--- src/rtl/predicate_tracker_pkg.sv ---
// Shared types for the reservation-station predicate tracker.
// Entry lifecycle: EMPTY -> WAIT/READY on cfg, WAIT -> READY/SQUASH on operand arrival.
package predicate_tracker_pkg;

  typedef enum logic [1:0] {
    EMPTY  = 2'd0,
    WAIT   = 2'd1,
    READY  = 2'd2,
    SQUASH = 2'd3
  } pred_state_t;

  // A null token always fails the predicate; otherwise the operand must equal the polarity.
  function automatic pred_state_t pred_resolve(input logic pol, input logic is_null,
                                               input logic bit0);
    pred_resolve = (!is_null && (bit0 == pol)) ? READY : SQUASH;
  endfunction

endpackage

--- src/rtl/predicate_tracker_entry.sv ---
// One tracked reservation-station entry: state register, stored polarity and
// its next-state rule; the current state is exposed for error checking.
module predicate_tracker_entry
  import predicate_tracker_pkg::*;
(
  input  logic        clk,
  input  logic        rst_n,
  input  logic        flush,
  input  logic        cfg_hit,
  input  logic        cfg_pred_en,
  input  logic        cfg_pred_true,
  input  logic        op_hit,
  input  logic        op_null,
  input  logic        op_bit,
  input  logic        issue_hit,
  input  logic        squash_acc,
  output pred_state_t state,
  output logic        ready,
  output logic        squash_pend
);

  pred_state_t state_q, state_d;
  logic        pol_q, pol_d;

  always_ff @(posedge clk or negedge rst_n) begin
    if (!rst_n) begin
      state_q <= EMPTY;
      pol_q   <= 1'b0;
    end else begin
      state_q <= state_d;
      pol_q   <= pol_d;
    end
  end

  // Priority: flush > cfg > operand arrival > issue / squash accept.
  always_comb begin
    state_d = state_q;
    pol_d   = pol_q;
    if (flush) begin
      state_d = EMPTY;
    end else if (cfg_hit) begin
      state_d = cfg_pred_en ? WAIT : READY;
      pol_d   = cfg_pred_true;
    end else if (op_hit && (state_q == WAIT)) begin
      state_d = pred_resolve(pol_q, op_null, op_bit);
    end else if ((issue_hit && (state_q == READY)) ||
                 (squash_acc && (state_q == SQUASH))) begin
      state_d = EMPTY;
    end
  end

  always_comb begin
    state       = state_q;
    ready       = (state_q == READY);
    squash_pend = (state_q == SQUASH);
  end

endmodule

--- src/rtl/predicate_tracker.sv ---
// Multi-entry predicate tracker: operand port arbitration, per-entry state,
// lowest-index squash queue (valid/ready) and registered dup_err pulse.
module predicate_tracker
  import predicate_tracker_pkg::*;
#(
  parameter int NUM_ENTRIES = 8,
  parameter int NUM_PORTS   = 2,
  parameter int DATA_W      = 32,
  parameter int IDX_W       = $clog2(NUM_ENTRIES)
) (
  input  logic                        clk,
  input  logic                        rst_n,
  input  logic                        flush,
  input  logic                        cfg_valid,
  input  logic [IDX_W-1:0]            cfg_idx,
  input  logic                        cfg_pred_en,
  input  logic                        cfg_pred_true,
  input  logic [NUM_PORTS-1:0]        op_valid,
  input  logic [NUM_PORTS*IDX_W-1:0]  op_idx,
  input  logic [NUM_PORTS*DATA_W-1:0] op_data,
  input  logic [NUM_PORTS-1:0]        op_null,
  input  logic                        issue_done_valid,
  input  logic [IDX_W-1:0]            issue_done_idx,
  output logic [NUM_ENTRIES-1:0]      pred_ok,
  output logic                        squash_valid,
  output logic [IDX_W-1:0]            squash_idx,
  input  logic                        squash_ready,
  output logic                        dup_err
);

  // Squash handshake: squash_idx is offered while squash_valid=1 and retires
  // exactly on the cycle where squash_valid & squash_ready are both high.

  pred_state_t              entry_state [NUM_ENTRIES];
  logic [NUM_ENTRIES-1:0]   squash_pend;
  logic [NUM_PORTS-1:0]     port_win;
  logic [NUM_ENTRIES-1:0]   cfg_hit, op_hit, op_null_e, op_bit_e, issue_hit, squash_acc;
  logic                     err_d;
  logic                     unused_op_data;

  assign unused_op_data = ^op_data;

  // The lowest port wins when several ports target one entry in a cycle.
  always_comb begin
    port_win = op_valid;
    for (int p = 1; p < NUM_PORTS; p++) begin
      for (int q = 0; q < p; q++) begin
        if (op_valid[q] && (op_idx[q*IDX_W +: IDX_W] == op_idx[p*IDX_W +: IDX_W]))
          port_win[p] = 1'b0;
      end
    end
  end

  always_comb begin
    cfg_hit    = '0;
    op_hit     = '0;
    op_null_e  = '0;
    op_bit_e   = '0;
    issue_hit  = '0;
    squash_acc = '0;
    for (int e = 0; e < NUM_ENTRIES; e++) begin
      cfg_hit[e]    = cfg_valid && (cfg_idx == IDX_W'(e));
      issue_hit[e]  = issue_done_valid && (issue_done_idx == IDX_W'(e));
      squash_acc[e] = squash_valid && squash_ready && (squash_idx == IDX_W'(e));
      for (int p = 0; p < NUM_PORTS; p++) begin
        if (port_win[p] && (op_idx[p*IDX_W +: IDX_W] == IDX_W'(e))) begin
          op_hit[e]    = 1'b1;
          op_null_e[e] = op_null[p];
          op_bit_e[e]  = op_data[p*DATA_W];
        end
      end
    end
  end

  for (genvar e = 0; e < NUM_ENTRIES; e++) begin : g_entry
    predicate_tracker_entry u_entry (
      .clk           (clk),
      .rst_n         (rst_n),
      .flush         (flush),
      .cfg_hit       (cfg_hit[e]),
      .cfg_pred_en   (cfg_pred_en),
      .cfg_pred_true (cfg_pred_true),
      .op_hit        (op_hit[e]),
      .op_null       (op_null_e[e]),
      .op_bit        (op_bit_e[e]),
      .issue_hit     (issue_hit[e]),
      .squash_acc    (squash_acc[e]),
      .state         (entry_state[e]),
      .ready         (pred_ok[e]),
      .squash_pend   (squash_pend[e])
    );
  end

  always_comb begin
    squash_valid = 1'b0;
    squash_idx   = '0;
    for (int e = NUM_ENTRIES - 1; e >= 0; e--) begin
      if (squash_pend[e]) begin
        squash_valid = 1'b1;
        squash_idx   = IDX_W'(e);
      end
    end
  end

  // An arrival losing arbitration, hitting a non-WAIT entry, or colliding with
  // a same-cycle cfg is an error, as is issuing an entry that is not READY.
  always_comb begin
    err_d = 1'b0;
    for (int p = 0; p < NUM_PORTS; p++) begin
      if (op_valid[p]) begin
        if (!port_win[p])
          err_d = 1'b1;
        else if ((entry_state[op_idx[p*IDX_W +: IDX_W]] != WAIT) ||
                 (cfg_valid && (cfg_idx == op_idx[p*IDX_W +: IDX_W])))
          err_d = 1'b1;
      end
    end
    if (issue_done_valid && (entry_state[issue_done_idx] != READY))
      err_d = 1'b1;
  end

  always_ff @(posedge clk or negedge rst_n) begin
    if (!rst_n) dup_err <= 1'b0;
    else        dup_err <= err_d && !flush;
  end

endmodule

--- config.mk ---
export PLATFORM = ihp-sg13g2
export DESIGN_NAME = predicate_tracker
export DESIGN_NICKNAME = d
export VERILOG_FILES = /design/src/rtl/predicate_tracker_pkg.sv /design/src/rtl/predicate_tracker_entry.sv /design/src/rtl/predicate_tracker.sv
export SDC_FILE = /design/constraint.sdc
export NUM_CORES = 1
export LEC_CHECK = 0
export ABC_AREA = 1
export BUFFER_PORTS_ARGS = -buffer_cell sg13g2_buf_2
export CAP_MARGIN = 25
export CORE_MARGIN = 25
export CORE_UTILIZATION = 50
export CTS_BUF_LIST = sg13g2_buf_8
export CTS_CLUSTER_SIZE = 6
export DETAILED_ROUTE_END_ITERATION = 16
export PLACE_DENSITY = 0.86
export SYNTH_ARGS = -nofsm -noshare
export SYNTH_HDL_FRONTEND = slang
export SYNTH_SLANG_ARGS = --single-unit
--- constraint.sdc ---
create_clock -name clk -period 1 [get_ports clk]
set_input_delay 0.05 -clock clk [delete_from_list [all_inputs] [get_ports clk]]
set_output_delay 0.05 -clock clk [all_outputs]
set_load 0.03 [all_outputs]
# == Word-level counts from Yosys, hierarchy flattened ==
# Index checks and enable logic that the tools add are counted.
# classes
eq_ne,73
n_bitwise,4
n_mux,121
reduce_logical,118
n_lt_le_gt_ge,3
# op_table
operator,n
1-bit logical AND,78
2-bit 2-to-1 mux,39
1-bit 2-to-1 mux,71
"3-bit equality test, second input constant",20
"2-bit equality test, second input constant",16
4-bit nonzero test,8
"3-bit by 2-bit equality test with 1-bit output, second input constant",10
3-bit 2-to-1 mux,8
2-bit binary-select mux with 3-bit select,3
"2-bit by 1-bit equality test with 1-bit output, second input constant",8
2-bit AND reduction,8
"3-bit by 1-bit equality test with 1-bit output, second input constant",5
3-bit logical NOT,5
"4-bit greater-or-equal comparator, second input constant",3
3-bit NOT with 4-bit output,3
1-bit logical OR,10
3-bit equality test,3
1-bit logical NOT,9
1-bit equality test,8
"2-bit by 1-bit != test with 1-bit output, second input constant",2
"2-bit != test, second input constant",1
1-bit NOT,1
# totals
output_inout_bits,13
in_bits,88
reg_bits,25
word_cells,336

# == Depth between registers and ports, before layout ==
# Gate-level depths: netlist (run 1).
# logic_depth
word_depth,17
ltp_mapped,15
depth_no_buf,14

# == By module ==
# Synthesis (run 1) repeated with hierarchy kept, for this count alone.
# unflattened
hier_cells,563
area_unflattened_um2,5777.0
# modules_own_cells
module,instances,area_per_inst_um2,seq_area_each_um2,cells_per_inst
predicate_tracker_entry,8,415.5,147.0,35
predicate_tracker,1,2453.1,49.0,283

# == Worst setup path before layout (run 1) ==
# OpenSTA, ideal clock, no wires.
# synth_path
path_type,reg-to-reg
from,register g_entry[0].u_entry.state_q[0]
to,register g_entry[4].u_entry.state_q[0]
required_ns,0.881
arrival_time_ns,1.149
period_less_slack_ns,1.268
setup_slack_ns,-0.268
path_stages_with_launch,12
n_path_buf,1
setup_ns,0.119
path_cell_list,dfrbpq_1 > buf_4 > nand2_1 > nand2_1 > nor2_1 > inv_1 > nor2_1 > nand2_1 > nor3_1 > nor2_1 > nand2_1 > nand2_1
# synth_between
elab_chain_cells,7
word_cells_on_any_way,9
cone_classes,eq/ne: 2; mux: 2; reduce/logical: 5
# synth_lines
element,line_no,source
from (decl),predicate_tracker_entry.sv:22,"pred_state_t state_q, state_d;"
from (signal assigned),predicate_tracker_entry.sv:30,state_q <= state_d;
2-bit equality test,predicate_tracker_entry.sv:55,squash_pend = (state_q == SQUASH);
3-bit 2-to-1 mux,predicate_tracker.sv:98,if (squash_pend[e]) begin
named net squash_idx[2],predicate_tracker.sv:26,"output logic [IDX_W-1:0] squash_idx,"
3-bit equality test,predicate_tracker.sv:64,squash_acc[e] = squash_valid && squash_ready && (squash_idx == IDX_W'(e));
1-bit logical AND,predicate_tracker.sv:64,
1-bit logical AND,predicate_tracker_entry.sv:47,(squash_acc && (state_q == SQUASH))) begin
1-bit logical OR,predicate_tracker_entry.sv:46,end else if ((issue_hit && (state_q == READY)) ||
4-bit nonzero test (no line),n/a,
to (signal assigned),predicate_tracker_entry.sv:30,
to (decl),predicate_tracker_entry.sv:22,
# The timed path passes the listed nets, and every way through them passes these cells.
# A chain may end at the register's enable or synchronous reset.

# == Final worst setup path (run 1) ==
# layout_path
from,register g_entry[6].u_entry.state_q[1]
to,register g_entry[0].u_entry.state_q[1]
# layout_between
elab_chain_cells,13
word_cells_on_any_way,21
cone_classes,eq/ne: 1; mux: 14; reduce/logical: 6
# layout_lines
element,line_no
from (decl),predicate_tracker_entry.sv:22
from (signal assigned),predicate_tracker_entry.sv:30
2-bit equality test (*),predicate_tracker_entry.sv:55
3-bit 2-to-1 mux / 1-bit 2-to-1 mux (equally long branches) (7 in series),predicate_tracker.sv:98
3-bit logical NOT / 1-bit logical AND (equally long branches),predicate_tracker.sv:64
1-bit logical AND (*),predicate_tracker.sv:64
1-bit logical AND (*),predicate_tracker_entry.sv:47
1-bit logical OR (*),predicate_tracker_entry.sv:46
4-bit nonzero test (no line) (*),n/a
# Mark *: on every way between the ends. The rest lies on a longest branch, timed or not.

==> summary.txt, run 1 <==
Global routing
  • Vias in the first global route: 3368
  • GR Util All Layers: 7.66%
  • Largest net degree at the start of global routing: 9
  • First-pass GRT wire length: 21000 um
  • Initial antenna violation count: 0
  • GR Overflow Total: 0

Routing
  • Via-to-Cell Ratio: 6.06
  • Drt first pass iters: 4
  • DR vias: 3666
  • Drt total wl: 13700 um
  • DRC viols: 0
  • Routed WL per cell: 22.7 um
  • Iteration-0 DRC Markers: 237
  • DRT antenna net count: 0

STA
  • Max_slew headroom: 88.5%
  • Worst-Margin Slew: 0.288 ns
  • RSZ-0062 raised after global routing: yes
  • Fin. max-slew vios: 0
  • Setup_tns: -2.41 ns
  • Setup Skew: 0.00346 ns
  • Final hold slack: 0.0720 ns
  • Max-fanout violation count: 0
  • Tmin final: 1.16 ns
  • Endpoints failing hold: 0
  • Worst setup margin: -0.160 ns
  • Period utilization: 116%
  • Fmax: 862 MHz
  • Final setup violation count: 20

Setup path
  • CP required: 1.03 ns
  • Critical path class: reg -> reg
  • Startpoint Class: register
  • Worst Path Max Fanout: 3
  • Critical-path cell list: nand2_2 > inv_2 > o21ai_1 > o21ai_1 > o21ai_1 > nand2_1 > nand2_2 > nand2_2 > buf_8 > inv_8 > nor3_2 > nor2_2 > nand2_2 > nand2_1
  • WP data arrival: 1.19 ns
  • Worst setup EP type: register
  • Most used cell, CP: nand2_2
  • Buf/Inv on CP: 3
  • Worst path slowest cell: dfrbpq_2
  • CP peak stage delay: 0.19 ns
  • CP delay by family, top: simple AND/OR/NAND/NOR gates

Layout
  • Fillers: 567
  • Fraction of layout instances using a drive strength above 1: 25.3%
  • Area Growth Syn to Fin: 26.5%
  • Nets: 692
  • N_diodes: 0

CTS
  • Num CTS Buffers: 5
  • H-tree Lvls: 2
  • Clock Latency Late Sink: 0.15 ns
  • Clock Pin Slew Worst Setup and Hold Paths: 0.03 ns
  • Clock Tree Buf Depth: 2
  • CTS tree: built
  • CTS root buf: buf_8
  • TritonCTS Sinks: 25

Floorplan
  • Die ar.: 0.0229 mm2
  • Tap cells: 0
  • # rows: 26
  • I/O pin count: 101
  • DIE WIDTH: 151 um
  • Core area: 0.00991 mm2
  • Initial Util: 51.9%
  • Die height: 151 um

Run status
  • Status: finished with violations
  • Failing checks: negative setup slack

Worst hold path
  • Hold WC Path Type: in -> reg

Place
  • DP HPWL: 11100 um
  • Place WS: -0.233 ns
  • Routability cong.: 0.540
  • Port Buf Inserts: 38

Synth
  • Post-synth top cells: nand2_1, nand3_1, inv_1
  • Mapped cell area: 0.00514 mm2
  • Ranking of synthesized cells by area: dfrbpq_1, nand2_1, nand3_1, nor2_1, inv_1
  • Synth Area per Inst: 10.5 um2
  • Count leader, synth: nand2_1
  • Cell variety after synth: 27
  • Yosys warns: 1
  • Post-synthesis sequential area ratio: 23.8%
  • Dominant cell type by area after synthesis: dfrbpq_1
  • Gate Count Post-Synth: 489
  • Syn_nets: 577
  • Synth Register Bits: 25
  • Ys flop type: dfrbpq_1
  • Synth top area share: 23.8%

Power and ir drop
  • Worst vdd ir: 12.6 mV
  • Leak Pwr: 247 nW
  • Pwr/cell area: 418 mW/mm2

Flow run
  • Max-cap violations: 0
-- per-layer routing --
metal	share of wire [%]	wire [um]	up-vias	global-route usage (%)
Metal5	0.015	2	-	0
Metal4	8.5	1160	2	0.484
Metal3	41	5610	207	11.2
Metal2	51	6950	1628	20.0
Metal1	-	-	1829	-
-- path summary, 6_finish.rpt --
path                                        startpoint                          end  slack [ns]  depth (start not counted)
max                        g_entry[6].u_entry.state[1]  g_entry[0].u_entry.state[1]       -0.16                         14
min                                              flush                      dup_err        0.07                          2
max reg2reg                g_entry[6].u_entry.state[1]  g_entry[0].u_entry.state[1]       -0.16                         14
min reg2reg                   g_entry[2].u_entry.pol_q     g_entry[2].u_entry.pol_q        0.30                          2
max in group asynchronous                        rst_n                      dup_err        0.54                          2
min in group asynchronous                        rst_n  g_entry[5].u_entry.state[1]        0.15                          1
-- power by group --
group / internal [mW] / switching [mW]
clock network: 0.379 / 0.261
logic: 0.226 / 0.345
registers: 1.47 / 0.0405
total: 2.07 / 0.646
-- timing repair --
item / CTS / global route
pin swaps: 13 / 19
endpoints found under the setup margin: 19 / 21
hold buffers: 0 / 0
setup buffers: 3 / 11
gates resized for setup: 34 / 49
-- state kept, by name (all words and copies together), names as in the netlist --
signal                 count
dup_err                    1
g_entry.u_entry.pol_q      8
g_entry.u_entry.state     16
-- through the flow --
step / instance area, um2 / std cells / util, % / total power [mW]
after floorplan: 5250 / 489 / - / 1.86
after global placement: 5870 / 584 / 59.2 / 2.01
after detailed placement: 5870 / 584 / 59.2 / 2.04
after CTS: 6240 / 595 / 63.0 / 2.69
after global routing: 6500 / 605 / 65.7 / 2.82
final: 6500 / 605 / 65.7 / 2.72
-- area by class of cell --
type	count	area, um2	area share, %
clock buffers	5	118	1.81
clock inverters	3	16.3	0.251
inverters	49	308	4.74
multi-input cells	380	3400	52.3
flip-flops and latches	25	1240	19.0
repair buffers	143	1420	21.9
-- cell families after synthesis --
kind of cell	Yosys count	share of synthesized area, %
xor+xnor	4	1.13
compound gates	68	12.8
buf+inv	84	13.1
flops	25	23.8
simple gates	308	49.1
-- layout by cell type, fill, tap and decap left out, types with 11 or more instances in the layout --
| cell type | netlist | routed |
|---|---|---|
| inv_1 | 47 | 41 |
| nand2_2 | 3 | 16 |
| a21oi_1 | 25 | 23 |
| buf_2 | 10 | 58 |
| dfrbpq_1 | 25 | 18 |
| buf_8 | 6 | 13 |
| nand2_1 | 141 | 128 |
| nor2_1 | 46 | 41 |
| a22oi_1 | 15 | 15 |
| nor2b_2 | 5 | 11 |
| o21ai_1 | 25 | 25 |
| nor2b_1 | 18 | 12 |
| nand3_1 | 52 | 52 |
| nor2_2 | 9 | 14 |
| buf_1 | 15 | 65 |
| nor3_1 | 19 | 13 |
No activity file was read; power rests on OpenSTA's default activity.
==> run 2, diff against run 1 <==
--- a/config.mk
+++ b/config.mk
@@ -13,7 +13,8 @@
 export CTS_BUF_LIST = sg13g2_buf_8
 export CTS_CLUSTER_SIZE = 6
 export DETAILED_ROUTE_END_ITERATION = 16
-export PLACE_DENSITY = 0.86
+export GPL_TIMING_DRIVEN = 0
+export PLACE_DENSITY_LB_ADDON = 0.2
 export SYNTH_ARGS = -nofsm -noshare
 export SYNTH_HDL_FRONTEND = slang
 export SYNTH_SLANG_ARGS = --single-unit
==> run 2 against run 1 <==
Net effect:
- the run still ends with negative setup slack unresolved
- core utilization decreased by 5.1 points
- maximum frequency decreased by 4.3%
- clock power increased by 1%
- power decreased by 0.82%
- combinational power decreased by 5.8%
- sequential share of layout area increased by 1.7 points
- critical path type unchanged
==> summary.txt, run 2 (synthesis gave the netlist of run 1 again) <==
Power and ir drop
  • Internal power: 2.05 mW (-1.2%)
  • Combinational Power Share: 20.0% (-1.0 points)
  • Sequential cell fraction of total power: 55.9% (+0.4 points)
  • Sw Share: 24.0% (+0.26 points)
  • Sw power: 648 uW (+0.27%)
  • Worst vdd ir: 5.79 mV (-54%)
  • Pwr/cell area: 449 mW/mm2 (+7.5%)
  • Clk pwr share: 24.1% (+0.6 points)
  • Leak Pwr: 274 nW (+11%)

Setup path
  • Cells on worst reg2reg path: 13 (-1)
  • Critical-path cell list: nand2_2 > inv_2 > o21ai_1 > o21ai_1 > o21ai_1 > nand2_1 > nand2_2 > nand2_2 > buf_8 > nor3_2 > nor2b_2 > nand3_1 > nand2_1
  • Startpoint Class: register
  • Crit path to: g_entry[3].u_entry.state[0]
  • CP required: 1.03 ns (about the same)
  • Critical path class: reg -> reg
  • Worst r2r src: g_entry[6].u_entry.state[0]
  • Buf/Inv on CP: 2 (-1)
  • Worst path slowest cell: dfrbpq_2
  • Stages on the worst setup path: 13 (-1)
  • Crit path launch: g_entry[6].u_entry.state[0]
  • CP peak stage delay: 0.20 ns (about the same)
  • Worst reg2reg endpoint: g_entry[3].u_entry.state[0]
  • CP delay by family, top: simple AND/OR/NAND/NOR gates
  • Worst setup EP type: register
  • WP data arrival: 1.24 ns (+0.05 ns)
  • Internal reg-to-reg setup slack: -0.21 ns (-0.05 ns)
  • Worst Path Max Fanout: 4 (+1)

Place
  • DP HPWL: 10500 um (-5.1%)
  • Port Buf Inserts: 26 (-32%)
  • Dpl cells: 522 (-11%)
  • Routability cong.: 0.509 (-5.6%)
  • Place WS: -0.321 ns (-0.0885 ns)

CTS
  • H-tree Lvls: 2 (unchanged)
  • Hold_buf cts: 0 (unchanged)
  • Clock Tree Buf Depth: 2 (unchanged)
  • Clock Pin Slew Worst Setup and Hold Paths: 0.03 ns (about the same)
  • Clock Latency Late Sink: 0.15 ns (about the same)
  • CTS root buf: buf_8
  • Num CTS Buffers: 5 (unchanged)
  • TritonCTS Sinks: 25 (unchanged)
  • CTS tree: built

Run status
  • Failing checks: negative setup slack
  • Status: finished with violations

Layout
  • Nets: 634 (-8.4%)
  • Max reg flops: 16 (unchanged)
  • Fraction of layout instances using a drive strength above 1: 23.2% (-2.1 points)
  • N_diodes: 0 (unchanged)
  • Most common cell after layout, fill and taps aside: nand2_1
  • Commonest non-fill, non-tap cells in the layout: nand2_1, nand3_1, inv_1
  • Final core utilization: 60.6% (-5.1 points)
  • Non-filler cells, final: 547 (-9.6%)
  • Area Growth Syn to Fin: 16.7%

Worst hold path
  • Min-delay src: op_valid[0]
  • Hold depth: 5 (+3)
  • Hold WC Path Type: in -> reg

Floorplan
  • Die ar.: 0.0229 mm2 (unchanged)
  • Die height: 151 um (unchanged)
  • Core area: 0.00991 mm2 (unchanged)
  • Tap cells: 0 (unchanged)
  • I/O pin count: 101 (unchanged)
  • DIE WIDTH: 151 um (unchanged)
  • Initial Util: 51.9% (unchanged)
  • # rows: 26 (unchanged)

Global routing
  • GR Overflow Total: 0 (unchanged)
  • Initial antenna violation count: 0 (unchanged)
  • Largest net degree at the start of global routing: 9 (unchanged)
  • GR Util All Layers: 7.61% (-0.051 points)
  • Vias in the first global route: 3201 (-5.0%)
  • First-pass GRT wire length: 20400 um (-2.8%)

STA
  • Endpoints failing hold: 0 (unchanged)
  • Setup Skew: 0.00204 ns (-0.00142 ns)
  • Tmin final: 1.21 ns (+0.0526 ns)
  • Worst-Margin Slew: 0.406 ns (+0.117 ns)
  • Worst setup margin: -0.212 ns (-0.0526 ns)
  • Setup_tns: -3.09 ns (-0.680 ns)
  • Fin. max-slew vios: 0 (unchanged)
  • RSZ-0062 raised after global routing: yes
  • Period utilization: 121% (+5.3 points)
  • Final setup violation count: 19 (-5.0%)
  • Max-fanout violation count: 0 (unchanged)
  • Fmax: 825 MHz (-4.3%)
  • Final hold slack: 0.229 ns (+0.157 ns)
  • Max_slew headroom: 83.8% (-4.7 points)

Routing
  • Routed WL per cell: 25.3 um (+12%)
  • DRC viols: 0 (unchanged)
  • Drt first pass iters: 5 (+1)
  • Via-to-Cell Ratio: 6.37 (+5.1%)
  • Iteration-0 DRC Markers: 370 (+56%)
  • DR vias: 3485 (-4.9%)
  • Drt total wl: 13800 um (+0.90%)
  • DRT antenna net count: 0 (unchanged)

Flow run
  • Max-cap violations: 0 (unchanged)
## run 2: cell count changes in the layout (fill, tap and decap cells not counted), moves of 2 or more
cell,before,now
buf_1,65,36
buf_2,58,32
buf_4,10,4
buf_8,13,18
dfrbpq_1,18,14
dfrbpq_2,7,11
buf_16,2,0
nor2_1,41,39
nor2_2,14,16
## run 2: layout make-up
class                      count  area [um2]
inverter                      49         303
timing repair buffer          56         543
multi-input combinational    380        3400
fill                         576        3910
buffer                        29         374
clock buffer                   5         118
sequential                    25        1240
clock inverter                 3        16.3
## run 2: timing repair
action / 4_1_cts / 5_1_grt
pin swaps: 5 / 20
resized for setup: 24 / 36
setup endpoints to repair: 23 / 25
setup buffers: 14 / 10
endpoints found under the hold margin: 0 / 0
## run 2: per-stage QoR
| stage | area, um2 | power, mW |
|---|---|---|
| final | 6000 | 2.69 |
| after global routing | 6000 | 2.81 |
| after CTS | 5860 | 2.69 |
| after detailed placement | 5540 | 2.02 |
| after global placement | 5490 | 2.00 |
| after floorplan | 5250 | 1.86 |
## run 2: worst reg2reg max path, stage delays in order (launching register included)
cell      delay [ns]
dfrbpq_2        0.20
nand2_2         0.05
inv_2           0.03
o21ai_1         0.09
o21ai_1         0.08
o21ai_1         0.05
nand2_1         0.09
nand2_2         0.04
nand2_2         0.10
buf_8           0.11
nor3_2          0.10
nor2b_2         0.06
nand3_1         0.04
nand2_1         0.06
## run 2: power groups by stage
stage	logic (mW)	registers, mW	clock network [mW]
after floorplan	0.353	1.51	0
after global placement	0.494	1.51	0
after global routing	0.589	1.51	0.710
after detailed placement	0.514	1.51	0
final	0.538	1.51	0.648
after CTS	0.526	1.50	0.664
## run 2: routing by layer
metal / track usage (%) / vias up / routed length, um
Metal2: 19.1 / 1595 / 6800
Metal4: 0.0969 / 6 / 960
Metal1: - / 1706 / -
Metal5: 0 / - / 32
Metal3: 12.0 / 178 / 6050
## run 2: worst min-delay path by stage
stage | to | slack [ns]
final | dup_err | 0.23
after global routing | g_entry[0].u_entry.pol_q | 0.25
after CTS | dup_err | 0.21
after detailed placement | g_entry[5].u_entry.pol_q | 0.30
after global placement | g_entry[2].u_entry.pol_q | 0.29
after floorplan | dup_err | 0.15
